File: config.mk
export PLATFORM = ihp-sg13g2
export DESIGN_NAME = fifo_rd_drain
export DESIGN_NICKNAME = d
export VERILOG_FILES = /design/src/rtl/fifo_pkg.sv /design/src/rtl/fifo_skid_buf.sv /design/src/rtl/fifo_rd_drain.sv
export SDC_FILE = /design/constraint.sdc
export NUM_CORES = 1
export LEC_CHECK = 0
export BUFFER_PORTS_ARGS = -buffer_cell sg13g2_buf_2
export CORE_MARGIN = 35
export CORE_UTILIZATION = 40
export DETAILED_ROUTE_END_ITERATION = 8
export PLACE_DENSITY_LB_ADDON = 0.12
export SLEW_MARGIN = 20
export SYNTH_ARGS = -nofsm -noshare
export SYNTH_HDL_FRONTEND = slang
export SYNTH_SLANG_ARGS = --single-unit
File: constraint.sdc
create_clock -name r_clk -period 0.86 [get_ports r_clk]
set_input_delay 0.172 -clock r_clk [delete_from_list [all_inputs] [get_ports r_clk]]
set_output_delay 0.172 -clock r_clk [all_outputs]
set_load 0.005 [all_outputs]
File: src/rtl/fifo_pkg.sv
// Shared types and defaults for the FIFO read-drain block (buffer state encoding, default widths).
package fifo_pkg;
  typedef enum logic [1:0] {
    EMPTY = 2'd0,
    ONE   = 2'd1,
    TWO   = 2'd2
  } buf_state_e;

  localparam int DEF_WIDTH     = 8;
  localparam int DEF_BURST_LEN = 4;
endpackage

File: src/rtl/fifo_skid_buf.sv
// Two-entry in-order skid buffer; the head entry drives the stream, the tail absorbs one word of slack.
module fifo_skid_buf
  import fifo_pkg::*;
#(
  parameter int WIDTH = DEF_WIDTH
) (
  input  logic             i_clk,
  input  logic             i_rst_n,
  input  logic             i_push,
  input  logic [WIDTH-1:0] i_data,
  input  logic             i_pop,
  output logic             o_valid,
  output logic [WIDTH-1:0] o_data,
  output buf_state_e       o_state
);
  buf_state_e       r_state;
  buf_state_e       w_nxt;
  logic [WIDTH-1:0] r_head;
  logic [WIDTH-1:0] r_tail;

  always_ff @(posedge i_clk or negedge i_rst_n) begin
    if (!i_rst_n) r_state <= EMPTY;
    else          r_state <= w_nxt;
  end

  always_comb begin
    w_nxt = r_state;
    case (r_state)
      EMPTY:   if (i_push) w_nxt = ONE;
      ONE: begin
        if (i_push && !i_pop)      w_nxt = TWO;
        else if (!i_push && i_pop) w_nxt = EMPTY;
      end
      TWO:     if (!i_push && i_pop) w_nxt = ONE;
      default: w_nxt = EMPTY;
    endcase
  end

  // Push into TWO without a pop cannot happen: the read side never over-issues.
  always_ff @(posedge i_clk or negedge i_rst_n) begin
    if (!i_rst_n) begin
      r_head <= '0;
      r_tail <= '0;
    end else begin
      case (r_state)
        EMPTY: if (i_push) r_head <= i_data;
        ONE: begin
          if (i_push && i_pop) r_head <= i_data;
          else if (i_push)     r_tail <= i_data;
        end
        TWO: if (i_pop) begin
          r_head <= r_tail;
          if (i_push) r_tail <= i_data;
        end
        default: ;
      endcase
    end
  end

  assign o_valid = (r_state != EMPTY);
  assign o_data  = r_head;
  assign o_state = r_state;
endmodule

File: src/rtl/fifo_rd_drain.sv
// Drains a FIFO with 1-cycle read latency into a valid/ready stream with burst m_last marking.
// Optional statistics outputs (rd_count, stall_seen) are built when FIFO_RD_DRAIN_STATS_EN is defined.
module fifo_rd_drain
  import fifo_pkg::*;
#(
  parameter int WIDTH     = DEF_WIDTH,
  parameter int BURST_LEN = DEF_BURST_LEN
) (
  input  logic             r_clk,
  input  logic             rst_n,
  input  logic             fifo_empty,
  output logic             fifo_rd_en,
  input  logic [WIDTH-1:0] fifo_rdata,
  output logic             m_valid,
  input  logic             m_ready,
  output logic [WIDTH-1:0] m_data,
  output logic             m_last
`ifdef FIFO_RD_DRAIN_STATS_EN
  ,
  output logic [31:0]      rd_count,
  output logic             stall_seen
`endif
);
  localparam int CW = (BURST_LEN > 1) ? $clog2(BURST_LEN) : 1;

  logic [1:0]    r_rel_pipe;
  logic          r_inflight;
  logic [CW-1:0] r_beat;
  logic          w_xfer;
  logic [2:0]    w_occ;
  buf_state_e    w_state;

  fifo_skid_buf #(.WIDTH(WIDTH)) u_buf (
    .i_clk   (r_clk),
    .i_rst_n (rst_n),
    .i_push  (r_inflight),
    .i_data  (fifo_rdata),
    .i_pop   (w_xfer),
    .o_valid (m_valid),
    .o_data  (m_data),
    .o_state (w_state)
  );

  assign w_xfer = m_valid & m_ready;

  // Occupancy as seen after this edge: a same-cycle transfer frees its slot for a new read.
  assign w_occ = {1'b0, w_state} + {2'b00, r_inflight} - {2'b00, w_xfer};

  // r_rel_pipe holds off reads until a full cycle after reset release.
  assign fifo_rd_en = r_rel_pipe[1] & ~fifo_empty & (w_occ < 3'd2);
  assign m_last     = m_valid & (r_beat == CW'(BURST_LEN - 1));

  always_ff @(posedge r_clk or negedge rst_n) begin
    if (!rst_n) begin
      r_rel_pipe <= '0;
      r_inflight <= 1'b0;
      r_beat     <= '0;
    end else begin
      r_rel_pipe <= {r_rel_pipe[0], 1'b1};
      r_inflight <= fifo_rd_en;
      if (w_xfer) r_beat <= (r_beat == CW'(BURST_LEN - 1)) ? '0 : r_beat + 1'b1;
    end
  end

`ifdef FIFO_RD_DRAIN_STATS_EN
  logic [31:0] r_rd_count;
  logic        r_stall_seen;

  always_ff @(posedge r_clk or negedge rst_n) begin
    if (!rst_n) begin
      r_rd_count   <= '0;
      r_stall_seen <= 1'b0;
    end else begin
      if (w_xfer) r_rd_count <= r_rd_count + 32'd1;
      if (m_valid && !m_ready) r_stall_seen <= 1'b1;
    end
  end

  assign rd_count   = r_rd_count;
  assign stall_seen = r_stall_seen;
`endif
endmodule

==> Implementation_results.wiki, run 1 <==
{| class="wikitable"
! Metric !! Value
|-
| Number of input and output port buffers inserted || 22
|-
| Width of the die || 139.3 um
|-
| Hold Vio Cnt, Final || 0
|-
| Final-report setup violation count || 19
|-
| Average instance area after synthesis || 24.02 um^2
|-
| Vias after detailed routing || ~720
|-
| Synth unique cells || 20
|-
| Antenna violations before repair || 0
|-
| Post-placement setup slack || -0.04236 ns
|-
| #FFs+latches synth || 23
|-
| Hold buffer count at cts || 0
|-
| Maximum clock path buffer count || 2
|-
| Initial standard-cell utilization of the core || 0.4326
|-
| Worst-path cell chain || buf_2 -> inv_2 -> o21ai_1 -> a21oi_2 -> buf_2
|-
| Boundary pin count || 23
|-
| Cell types with the highest counts after synthesis || sg13g2_mux2_1 (24), sg13g2_dfrbpq_1 (23), sg13g2_nand2b_1 (5)
|-
| Worst setup SP type || register
|-
| Post-Synthesis Net Count || about 90
|-
| Post-route worst hold slack || 0.1446 ns
|-
| Die H || 139.3 um
|-
| Final nets || 143
|-
| Total clock sinks || 23
|-
| Maximum fanout along the worst path || 3
|-
| Detail-routed via count per cell || 5.569
|-
| Fraction of the yosys area taken by sequential cells || 0.5864
|-
| Warning count from the yosys run || 1
|-
| Max VDD drop || 9.690 mV
|-
| Setup repair after global routing missed its margin || true
|-
| Num tapcells || 0
|-
| Aggregate routed wire length || 3.536 mm
|-
| N_diodes || 0
|-
| Most Used Layer, Global Route || Metal2
|-
| Leakage component of the power || 0.1456 uW
|-
| Top-area cell type share of the netlist area || 0.5864
|-
| Vias in the first global route || 786
|-
| Transition at the pin with the smallest max-transition slack || 0.1344 ns
|-
| Main area contributors after synthesis || sg13g2_dfrbpq_1 (59%), sg13g2_mux2_1 (23%), sg13g2_buf_8 (2.5%)
|-
| Violations in the final reports || negative setup slack
|-
| Die area || 19410 um^2
|-
| Count of final max-slew check failures || 0
|-
| Gpl congestion || 0.4851
|-
| Max Clock Skew || 0.008897 ns
|-
| WP data required || 0.69 ns
|-
| Area Growth Syn to Fin || 23.42%
|-
| Metal3 Resource Use GR || 0.04563
|-
| Critical path capture point type || output port
|-
| Overflow left after global routing || 0
|-
| Root Driver || sg13g2_buf_2
|-
| Worst Path Class, Setup || reg2out
|-
| FF-to-FF path depth || 5
|-
| First-pass GRT wire length || roughly 5.5 mm
|-
| Worst setup margin || -0.1140 ns
|-
| Run status || finished with violations
|-
| Fin crit period || 0.9740 ns
|-
| FMAX || 1027 MHz
|-
| Share of post-route cells with drive strength above 1 || 0.3231
|-
| Antenna violation net count after detailed routing || 0
|-
| Wire per inst || 27.20 um
|-
| Crit share post-route || 1.133
|-
| TritonCTS clock tree || done
|-
| Worst hold path cell count || 3
|-
| Arrival @ worst endpoint || 0.80 ns
|-
| Number of max-fanout violations in the final report || 0
|-
| Slowest-stage cell, CP || sg13g2_dfrbpq_2
|-
| Number of max-capacitance violations reported || 0
|-
| Tightest slew margin relative to the limit || 0.9464
|-
| GR Metal4 Demand/Resource || 0
|-
| Core area || 4442 um^2
|-
| Pre-antenna DRT Iters || 4
|-
| Fill cell instance count of the final layout || 245
|-
| Clk pin slew, worst setup/hold paths || approximately 0.070 ns
|-
| Leading cell type by number of instances after synthesis || sg13g2_mux2_1
|-
| Number of buffers created by CTS || 5
|-
| Most numerous cell on the critical path || sg13g2_buf_2
|-
| Htree depth || 2
|-
| Insertion delay to the later sink of the worst-skew pair || 0.20 ns
|-
| Placed wire-length estimate || 2.597 mm
|-
| Crit path largest cell delay || between 0.2 and 0.25 ns
|-
| Count of mapped cells out of synthesis || 80
|-
| DRC violations left || 0
|-
| Min-delay worst type || in2reg
|-
| Number of rows in the core area || 17
|-
| GRT Overall Usage || 0.02660
|-
| Pwr per Cell Area || 1288 nW/um^2
|-
| Maximum number of pins on one net before global-route repair || 9
|-
| Overall power || 3055 uW
|-
| Drt initial violations || 42
|-
| Metal2 track utilization from global routing || 0.06236
|-
| Setup_tns || -0.9258 ns
|-
| Syn Std Cell Area || 1921 um^2
|-
| Flip-flop cell with the highest count after synthesis || sg13g2_dfrbpq_1
|-
| Cell type with the largest total area after synthesis || sg13g2_dfrbpq_1
|}
routing by layer:
metal,wire (um),share of wire
Metal2,1798,0.51
Metal3,1662,0.47
Metal4,75,0.021
Metal5,0,0
cell families after synthesis:
kind of cell	Yosys count	synth area share
xor+xnor	2	0.01511
other cells	1	0.003777
buf+inv	6	0.04533
mux	24	0.2266
simple gates	15	0.07460
compound gates	9	0.04812
flops	23	0.5864
stage by stage:
| step | instance area, um^2 | utilization | cells |
|---|---|---|---|
| floorplan | 1921 | - | 80 |
| detailed placement | 2192 | 0.4935 | 111 |
| global route | 2371 | 0.5339 | 130 |
| finish | 2371 | 0.5339 | 130 |
| CTS | 2344 | 0.5278 | 129 |
| global placement | 2192 | 0.4935 | 111 |
worst max-delay path: cells and delay by family, from the launching register on:
kind | cells | cell delay (ns)
buffers and inverters | 3 | 0.20
AOI/OAI and AO/OA | 2 | 0.20
DFF | 1 | 0.21
final cells by class:
class	instances	area [um^2]	area share
repair buffers	48	462.7	0.1951
clock inverters	1	5.443	0.002295
tie cells	1	7.258	0.003060
flip-flops and latches	23	1132	0.4774
inverters	2	12.70	0.005356
multi-input cells	50	705.8	0.2976
clock buffers	5	45.36	0.01913
sequential cells by signal (all words and copies together), names as in the netlist:
| name | flops |
|---|---|
| u_buf.o_data | 8 |
| r_inflight | 1 |
| u_buf.r_tail | 8 |
| r_rel_pipe | 2 |
| r_beat | 2 |
| u_buf.o_state | 2 |
where the power goes:
part / switching, uW / internal, uW / total (uW)
combinational: 212 / 412 / 623
sequential: 128 / 1960 / 2090
clock: 225 / 120 / 345
total: 564 / 2490 / 3050
layout by cell type, fill, tap and decap left out, drive strengths merged, types with 2 or more instances in the layout:
cell / instances
nor2b: 3
nand2b: 5
mux2: 24
a22oi: 2
dfrbpq: 23
inv: 3
a21o: 2
xnor2: 2
buf: 53
nand2: 2
o21ai: 3
a21oi: 2
worst paths after layout:
| check | from | endpoint | slack, ns |
|---|---|---|---|
| hold reg to reg | r_rel_pipe[0] | r_rel_pipe[1] | 0.20 |
| max in group asynchronous | rst_n | u_buf.o_data[1] | 0.44 |
| setup reg to reg | u_buf.o_state[1] | u_buf.r_tail[2] | -0.06 |
| min in group asynchronous | rst_n | u_buf.r_tail[5] | 0.20 |
| setup / recovery | r_inflight | fifo_rd_en | -0.11 |
| hold / removal | fifo_empty | r_inflight | 0.14 |
what timing repair did:
action / 4_1_cts / 5_1_grt
pin swaps: 6 / 5
hold endpoints to repair: 0 / 0
endpoints found under the setup margin: 16 / 19
setup buffers: 12 / 1
gates resized for setup: 8 / 2
No activity file was read; power rests on OpenSTA's default activity.
==> run 2: changes to the inputs <==
--- a/config.mk
+++ b/config.mk
@@ -5,6 +5,7 @@
 export SDC_FILE = /design/constraint.sdc
 export NUM_CORES = 1
 export LEC_CHECK = 0
+export ABC_AREA = 1
 export BUFFER_PORTS_ARGS = -buffer_cell sg13g2_buf_2
 export CORE_MARGIN = 35
 export CORE_UTILIZATION = 40
==> Implementation_results.wiki, run 2 <==
{| class="wikitable"
! Metric !! Value
|-
| Critical Path End || fifo_rd_en
|-
| Most Used Layer, Global Route || Metal2
|-
| GR Metal4 Demand/Resource || 0
|-
| Number of buffers created by CTS || 5
|-
| Commonest non-fill, non-tap cell in the layout || sg13g2_buf_2
|-
| Total clock sinks || 23
|-
| Min-delay worst type || in2reg
|-
| Num tapcells || 0
|-
| Root Driver || sg13g2_buf_4
|-
| Fill cell instance count of the final layout || 257
|-
| Most frequent cells in the layout || sg13g2_buf_2 (27), sg13g2_nand2_2 (21), sg13g2_dfrbpq_1 (21)
|-
| First-pass GRT wire length || 6.184 mm
|-
| N_diodes || 0
|-
| Post-placement setup slack || 0.01145 ns
|-
| Insertion delay to the later sink of the worst-skew pair || 0.19 ns
|-
| Violations in the final reports || negative setup slack
|-
| Overall power || 3185 uW
|-
| Average instance area after synthesis || 17.49 um^2
|-
| Endpoint of the worst-slack reg-to-reg timing path || u_buf.r_tail[4]
|-
| Syn Std Cell Area || approximately 2000 um^2
|-
| Vias in the first global route || 998
|-
| Area Growth Syn to Fin || 29.30%
|-
| Initial standard-cell utilization of the core || 0.4398
|-
| Run status || finished with violations
|-
| Worst Path Class, Setup || reg2out
|-
| Vias after detailed routing || 894
|-
| Arrival @ worst endpoint || 0.76 ns
|-
| Worst hold path cell count || 3
|-
| Number of max-capacitance violations reported || 0
|-
| Maximum clock path buffer count || 2
|-
| Aggregate routed wire length || between 3 and 4 mm
|-
| Main area contributors after synthesis || sg13g2_dfrbpq_1 (57%), sg13g2_nand2_2 (10%), sg13g2_nand4_1 (4.4%)
|-
| Fraction of the yosys area taken by sequential cells || 0.5651
|-
| Leading cell type by number of instances after synthesis || sg13g2_dfrbpq_1
|-
| #FFs+latches synth || 23
|-
| Overflow left after global routing || 0
|-
| Width of the die || about 140 um
|-
| Final-report setup violation count || 11
|-
| Post-synthesis mux area share || 0
|-
| Max VDD drop || 8.219 mV
|-
| Maximum fanout along the worst path || 3
|-
| Number of max-fanout violations in the final report || 0
|-
| Final design utilization || 0.5686
|-
| TritonCTS clock tree || done
|-
| Leakage component of the power || 0.1379 uW
|-
| Post-Synthesis Net Count || 126
|-
| Synth unique cells || 21
|-
| Transition at the pin with the smallest max-transition slack || 0.1237 ns
|-
| Setup_tns || -0.4152 ns
|-
| Worst setup SP type || register
|-
| Top-area cell type share of the netlist area || 0.5651
|-
| Warning count from the yosys run || 1
|-
| Worst-case register-to-register setup slack || -0.04 ns
|-
| Pwr per Cell Area || about 1200 nW/um^2
|-
| Drt initial violations || 21
|-
| Fin crit period || ~0.94 ns
|-
| Tightest slew margin relative to the limit || 0.9507
|-
| WP data required || 0.69 ns
|-
| Launching element of the worst setup path || u_buf.o_state[0]
|-
| Hold buffer count at cts || 0
|-
| Fraction of the mapped netlist area in simple logic gates || 0.2784
|-
| Gpl congestion || 0.4863
|-
| Metal2 track utilization from global routing || 0.06343
|-
| Detail-routed via count per cell || ~5.4
|-
| Post-route worst hold slack || 0.1652 ns
|-
| Number of rows in the core area || 17
|-
| Antenna violations before repair || 0
|-
| Antenna violation net count after detailed routing || 0
|-
| FMAX || approximately 1100 MHz
|-
| Max Clock Skew || roughly 0.0068 ns
|-
| Wire per inst || around 24 um
|-
| Critical path capture point type || output port
|-
| Area share of xor/xnor cells in the synthesized design || 0.01456
|-
| Flip-flop cell with the highest count after synthesis || sg13g2_dfrbpq_1
|-
| Final nets || 178
|-
| Die H || 140.6 um
|-
| Crit share post-route || 1.089
|-
| Die area || 19770 um^2
|-
| Dominant combinational cell family by area after synthesis || simple AND/OR/NAND/NOR gates
|-
| Worst setup margin || -0.07625 ns
|-
| Number of input and output port buffers inserted || 22
|-
| Htree depth || 2
|-
| GRT Overall Usage || 0.02796
|-
| Share of post-route cells with drive strength above 1 || 0.4303
|-
| Setup repair after global routing missed its margin || true
|-
| Cell types with the highest counts after synthesis || sg13g2_dfrbpq_1 (23), sg13g2_nand2_2 (19), sg13g2_nor2_1 (10)
|-
| DRC violations left || 0
|-
| Core area || roughly 4500 um^2
|-
| Hold Vio Cnt, Final || 0
|-
| Maximum number of pins on one net before global-route repair || 9
|-
| Compound-Gate Fraction of Synth Area || 0.08826
|-
| Placed wire-length estimate || between 3 and 4 mm
|-
| Cell type with the largest total area after synthesis || sg13g2_dfrbpq_1
|-
| Boundary pin count || 23
|-
| Metal3 Resource Use GR || 0.04966
|-
| Startpoint of the worst-slack reg-to-reg timing path || u_buf.o_state[0]
|-
| Pre-antenna DRT Iters || 4
|-
| FF-to-FF path depth || 7
|-
| Clk pin slew, worst setup/hold paths || around 0.050 ns
|-
| Count of final max-slew check failures || 0
|-
| Hold Crit Start || fifo_rdata[7]
|-
| Count of mapped cells out of synthesis || 114
|}
==> run 2: cells by family after synthesis <==
kind of cell,count (synthesis)
AO/OA/AOI/OAI,19
XOR/XNOR,2
buffers and inverters,11
flip-flops,23
other,1
AND/OR/NAND/NOR,58
==> run 2: through the flow <==
stage	std cells	area, um^2
floorplan	114	1994
global placement	148	2335
detailed placement	148	2335
CTS	161	2482
global route	165	2578
finish	165	2578
==> run 2: how the worst min path moves through the flow <==
stage | end | slack, ns
6_report | u_buf.r_tail[7] | 0.17
5_1_grt | u_buf.r_tail[0] | 0.16
4_1_cts | r_inflight | 0.16
3_5_place_dp | r_rel_pipe[1] | 0.19
3_3_place_gp | r_rel_pipe[1] | 0.19
2_1_floorplan | r_rel_pipe[1] | 0.18
==> run 2: worst max-delay path: stages (launching register included) <==
cell,delay (ns)
sg13g2_dfrbpq_2,0.20
sg13g2_inv_4,0.03
sg13g2_nand2_2,0.04
sg13g2_nand2_2,0.04
sg13g2_nand3b_1,0.10
sg13g2_a21oi_2,0.08
sg13g2_buf_2,0.09
==> run 2: cell type report <==
| type | count | area, um^2 | area share |
|---|---|---|---|
| Clock inverter | 1 | 5.443 | 0.002111 |
| Tie cell | 1 | 7.258 | 0.002815 |
| Sequential cell | 23 | 1130 | 0.4384 |
| Timing Repair Buffer | 50 | 531.6 | 0.2062 |
| Inverter | 6 | 38.10 | 0.01478 |
| Clock buffer | 5 | 72.58 | 0.02815 |
| Multi-Input combinational cell | 79 | 792.9 | 0.3075 |
==> run 2: report_power, final <==
group,internal [uW],switching [uW]
Combinational,363,311
Clock,218,226
Sequential,1930,138
==> run 2: timing repair <==
| item | CTS | global route |
|---|---|---|
| gates resized for setup | 6 | 11 |
| endpoints found under the setup margin | 7 | 19 |
| setup buffers | 7 | 5 |
| pin swaps | 13 | 8 |
| hold endpoints to repair | 0 | 0 |
==> run 2: metal layers <==
layer,part of all wire,vias up,wire length [um]
Metal4,0,0,0
Metal5,0,-,0
Metal3,0.48,0,1881
Metal2,0.52,397,2043
Metal1,-,497,-
==> run 3: changes to the inputs <==
--- a/config.mk
+++ b/config.mk
@@ -11,6 +11,7 @@
 export CORE_UTILIZATION = 40
 export DETAILED_ROUTE_END_ITERATION = 8
 export PLACE_DENSITY_LB_ADDON = 0.12
+export SETUP_SLACK_MARGIN = 0.4
 export SLEW_MARGIN = 20
 export SYNTH_ARGS = -nofsm -noshare
 export SYNTH_HDL_FRONTEND = slang
==> Implementation_results.wiki, run 3 (same netlist as run 2, synthesis figures left out) <==
{| class="wikitable"
! Metric !! Value
|-
| Clk pin slew, worst setup/hold paths || ~0.05 ns
|-
| Finished Layout Cells || 181
|-
| Number of max-capacitance violations reported || 0
|-
| Number of rows in the core area || 17
|-
| Root Driver || sg13g2_buf_4
|-
| Number of input and output port buffers inserted || 22
|-
| Worst-case register-to-register setup slack || -0.14 ns
|-
| Pwr per Cell Area || 1219 nW/um^2
|-
| Worst setup margin || -0.1439 ns
|-
| Max VDD drop || 8.342 mV
|-
| Die area || between 15000 and 20000 um^2
|-
| Leakage component of the power || 0.1263 uW
|-
| Overflow left after global routing || 0
|-
| Crit path largest cell delay || 0.20 ns
|-
| Max Clock Skew || 0.006402 ns
|-
| Kind of cell adding the most delay to the critical path || buffers and inverters
|-
| Detail-routed via count per cell || 5.298
|-
| Drt initial violations || 39
|-
| Boundary pin count || 23
|-
| Tightest slew margin relative to the limit || 0.9421
|-
| Metal4 Wirelength || 49 um
|-
| N_diodes || 0
|-
| Endpoint of the worst-slack reg-to-reg timing path || u_buf.o_data[4]
|-
| GRT Overall Usage || 0.03110
|-
| Number of buffers created by CTS || 5
|-
| Width of the die || 140.6 um
|-
| FMAX || between 900 and 1000 MHz
|-
| Worst hold path cell count || 3
|-
| Buf/Inv on CP || 6
|-
| Crit share post-route || 1.167
|-
| WP data required || between 0.9 and 1 ns
|-
| Placed wire-length estimate || 3.179 mm
|-
| Startpoint of the worst-slack reg-to-reg timing path || u_buf.o_state[0]
|-
| Arrival @ worst endpoint || 1.08 ns
|-
| Antenna violation net count after detailed routing || 0
|-
| Worst Path Class, Setup || reg2reg
|-
| Number of max-fanout violations in the final report || 0
|-
| Final cell area excluding filler cells || approximately 2800 um^2
|-
| Aggregate routed wire length || 4.350 mm
|-
| Commonest non-fill, non-tap cell in the layout || sg13g2_buf_1
|-
| Total clock sinks || 23
|-
| Launching element of the worst setup path || u_buf.o_state[0]
|-
| Vias after detailed routing || 959
|-
| Setup repair after global routing missed its margin || true
|-
| Slowest-stage cell, CP || sg13g2_dfrbpq_2
|-
| Violations in the final reports || negative setup slack
|-
| Antenna violations before repair || 0
|-
| Worst-path cell chain || inv_4 -> nand3_1 -> buf_1 -> buf_1 -> buf_1 -> buf_2 -> nand2_2 -> buf_8 -> nor2_2 -> a21oi_2
|-
| Initial standard-cell utilization of the core || 0.4398
|-
| Most numerous cell on the critical path || sg13g2_buf_1
|-
| Pre-antenna DRT Iters || 4
|-
| Post-detailed-placement cell area || 2348 um^2
|-
| Wire length on Metal2 || 2.312 mm
|-
| Critical path capture point type || register
|-
| Min-delay worst type || in2reg
|-
| Maximum clock path buffer count || 2
|-
| Count of final max-slew check failures || 0
|-
| Insertion delay to the later sink of the worst-skew pair || between 0.15 and 0.2 ns
|-
| Area Growth Syn to Fin || 40.67%
|-
| Hold Path End || u_buf.r_tail[2]
|-
| Maximum fanout along the worst path || 6
|-
| Worst setup SP type || register
|-
| Hold Crit Start || fifo_rdata[2]
|-
| Wire length on Metal3 || 1.988 mm
|-
| Wire per inst || approximately 24 um
|-
| Htree depth || 2
|-
| Share of post-route cells with drive strength above 1 || 0.4917
|-
| Core area || 4534 um^2
|-
| Num tapcells || 0
|-
| Fin crit period || 1.004 ns
|-
| Run status || finished with violations
|-
| Final nets || 192
|-
| Final-report setup violation count || 20
|-
| Die H || 140.6 um
|-
| Maximum number of pins on one net before global-route repair || 9
|-
| TritonCTS clock tree || done
|-
| Transition at the pin with the smallest max-transition slack || 0.1452 ns
|-
| Vias in the first global route || 1053
|-
| Hold buffer count at cts || 0
|-
| First-pass GRT wire length || approximately 6.7 mm
|-
| DRC violations left || 0
|-
| Gpl congestion || ~0.48
|-
| Most frequent cells in the layout || sg13g2_buf_1 (31), sg13g2_buf_2 (24), sg13g2_nand2_2 (22)
|-
| Hold Vio Cnt, Final || 0
|-
| Post-placement cell count || ~150
|-
| FF-to-FF path depth || 10
|}
run 3: worst max-delay path by stage:
stage | to | depth (start not counted)
floorplan | u_buf.r_tail[0] | 7
global placement | fifo_rd_en | 6
detailed placement | u_buf.r_tail[6] | 7
CTS | fifo_rd_en | 6
global route | u_buf.o_data[0] | 10
finish | u_buf.o_data[4] | 10
run 3: layout make-up:
class / instances / area, um^2
multi-input cells: 79 / 847.3
inverters: 6 / 41.73
tie cells: 1 / 7.258
repair buffers: 64 / 678.6
clock buffers: 7 / 87.09
flip-flops and latches: 23 / 1138
clock inverters: 1 / 5.443
fillers: 257 / 1729
run 3: worst reg2reg max path: cells and delay by family, from the launching register on:
kind,cells,stage delay (ns)
compound gates,1,0.05
buf+inv,6,0.41
flops,1,0.20
simple gates,3,0.20
run 3: power breakdown:
part	internal (uW)	switching [uW]
clock network	244	233
logic	470	380
registers	1940	149
run 3: per-stage QoR:
step	hold slack, ns	total power (uW)	setup TNS [ns]	util	setup WS [ns]
final	0.1631	3418	-2.181	0.6186	-0.1439
after floorplan	0.1836	2425	0	-	0.05844
after detailed placement	0.1900	2727	-0.2795	0.5178	-0.03789
after global placement	0.1866	2692	0	0.5178	0.001784
after global routing	0.1517	3576	-3.534	0.6186	-0.2174
after CTS	0.1563	3356	-1.916	0.5882	-0.1349
run 3: metal layers:
| layer | global-route usage | share of wire |
|---|---|---|
| Metal2 | 0.07377 | 0.53 |
| Metal3 | 0.05270 | 0.46 |
| Metal4 | 0 | 0.011 |
| Metal5 | 0 | 0 |
run 3: what timing repair did:
action,in CTS,in global routing
resized for setup,20,15
setup buffers,17,7
gates cloned,0,0
pin swaps,3,5
setup endpoints to repair,32,32
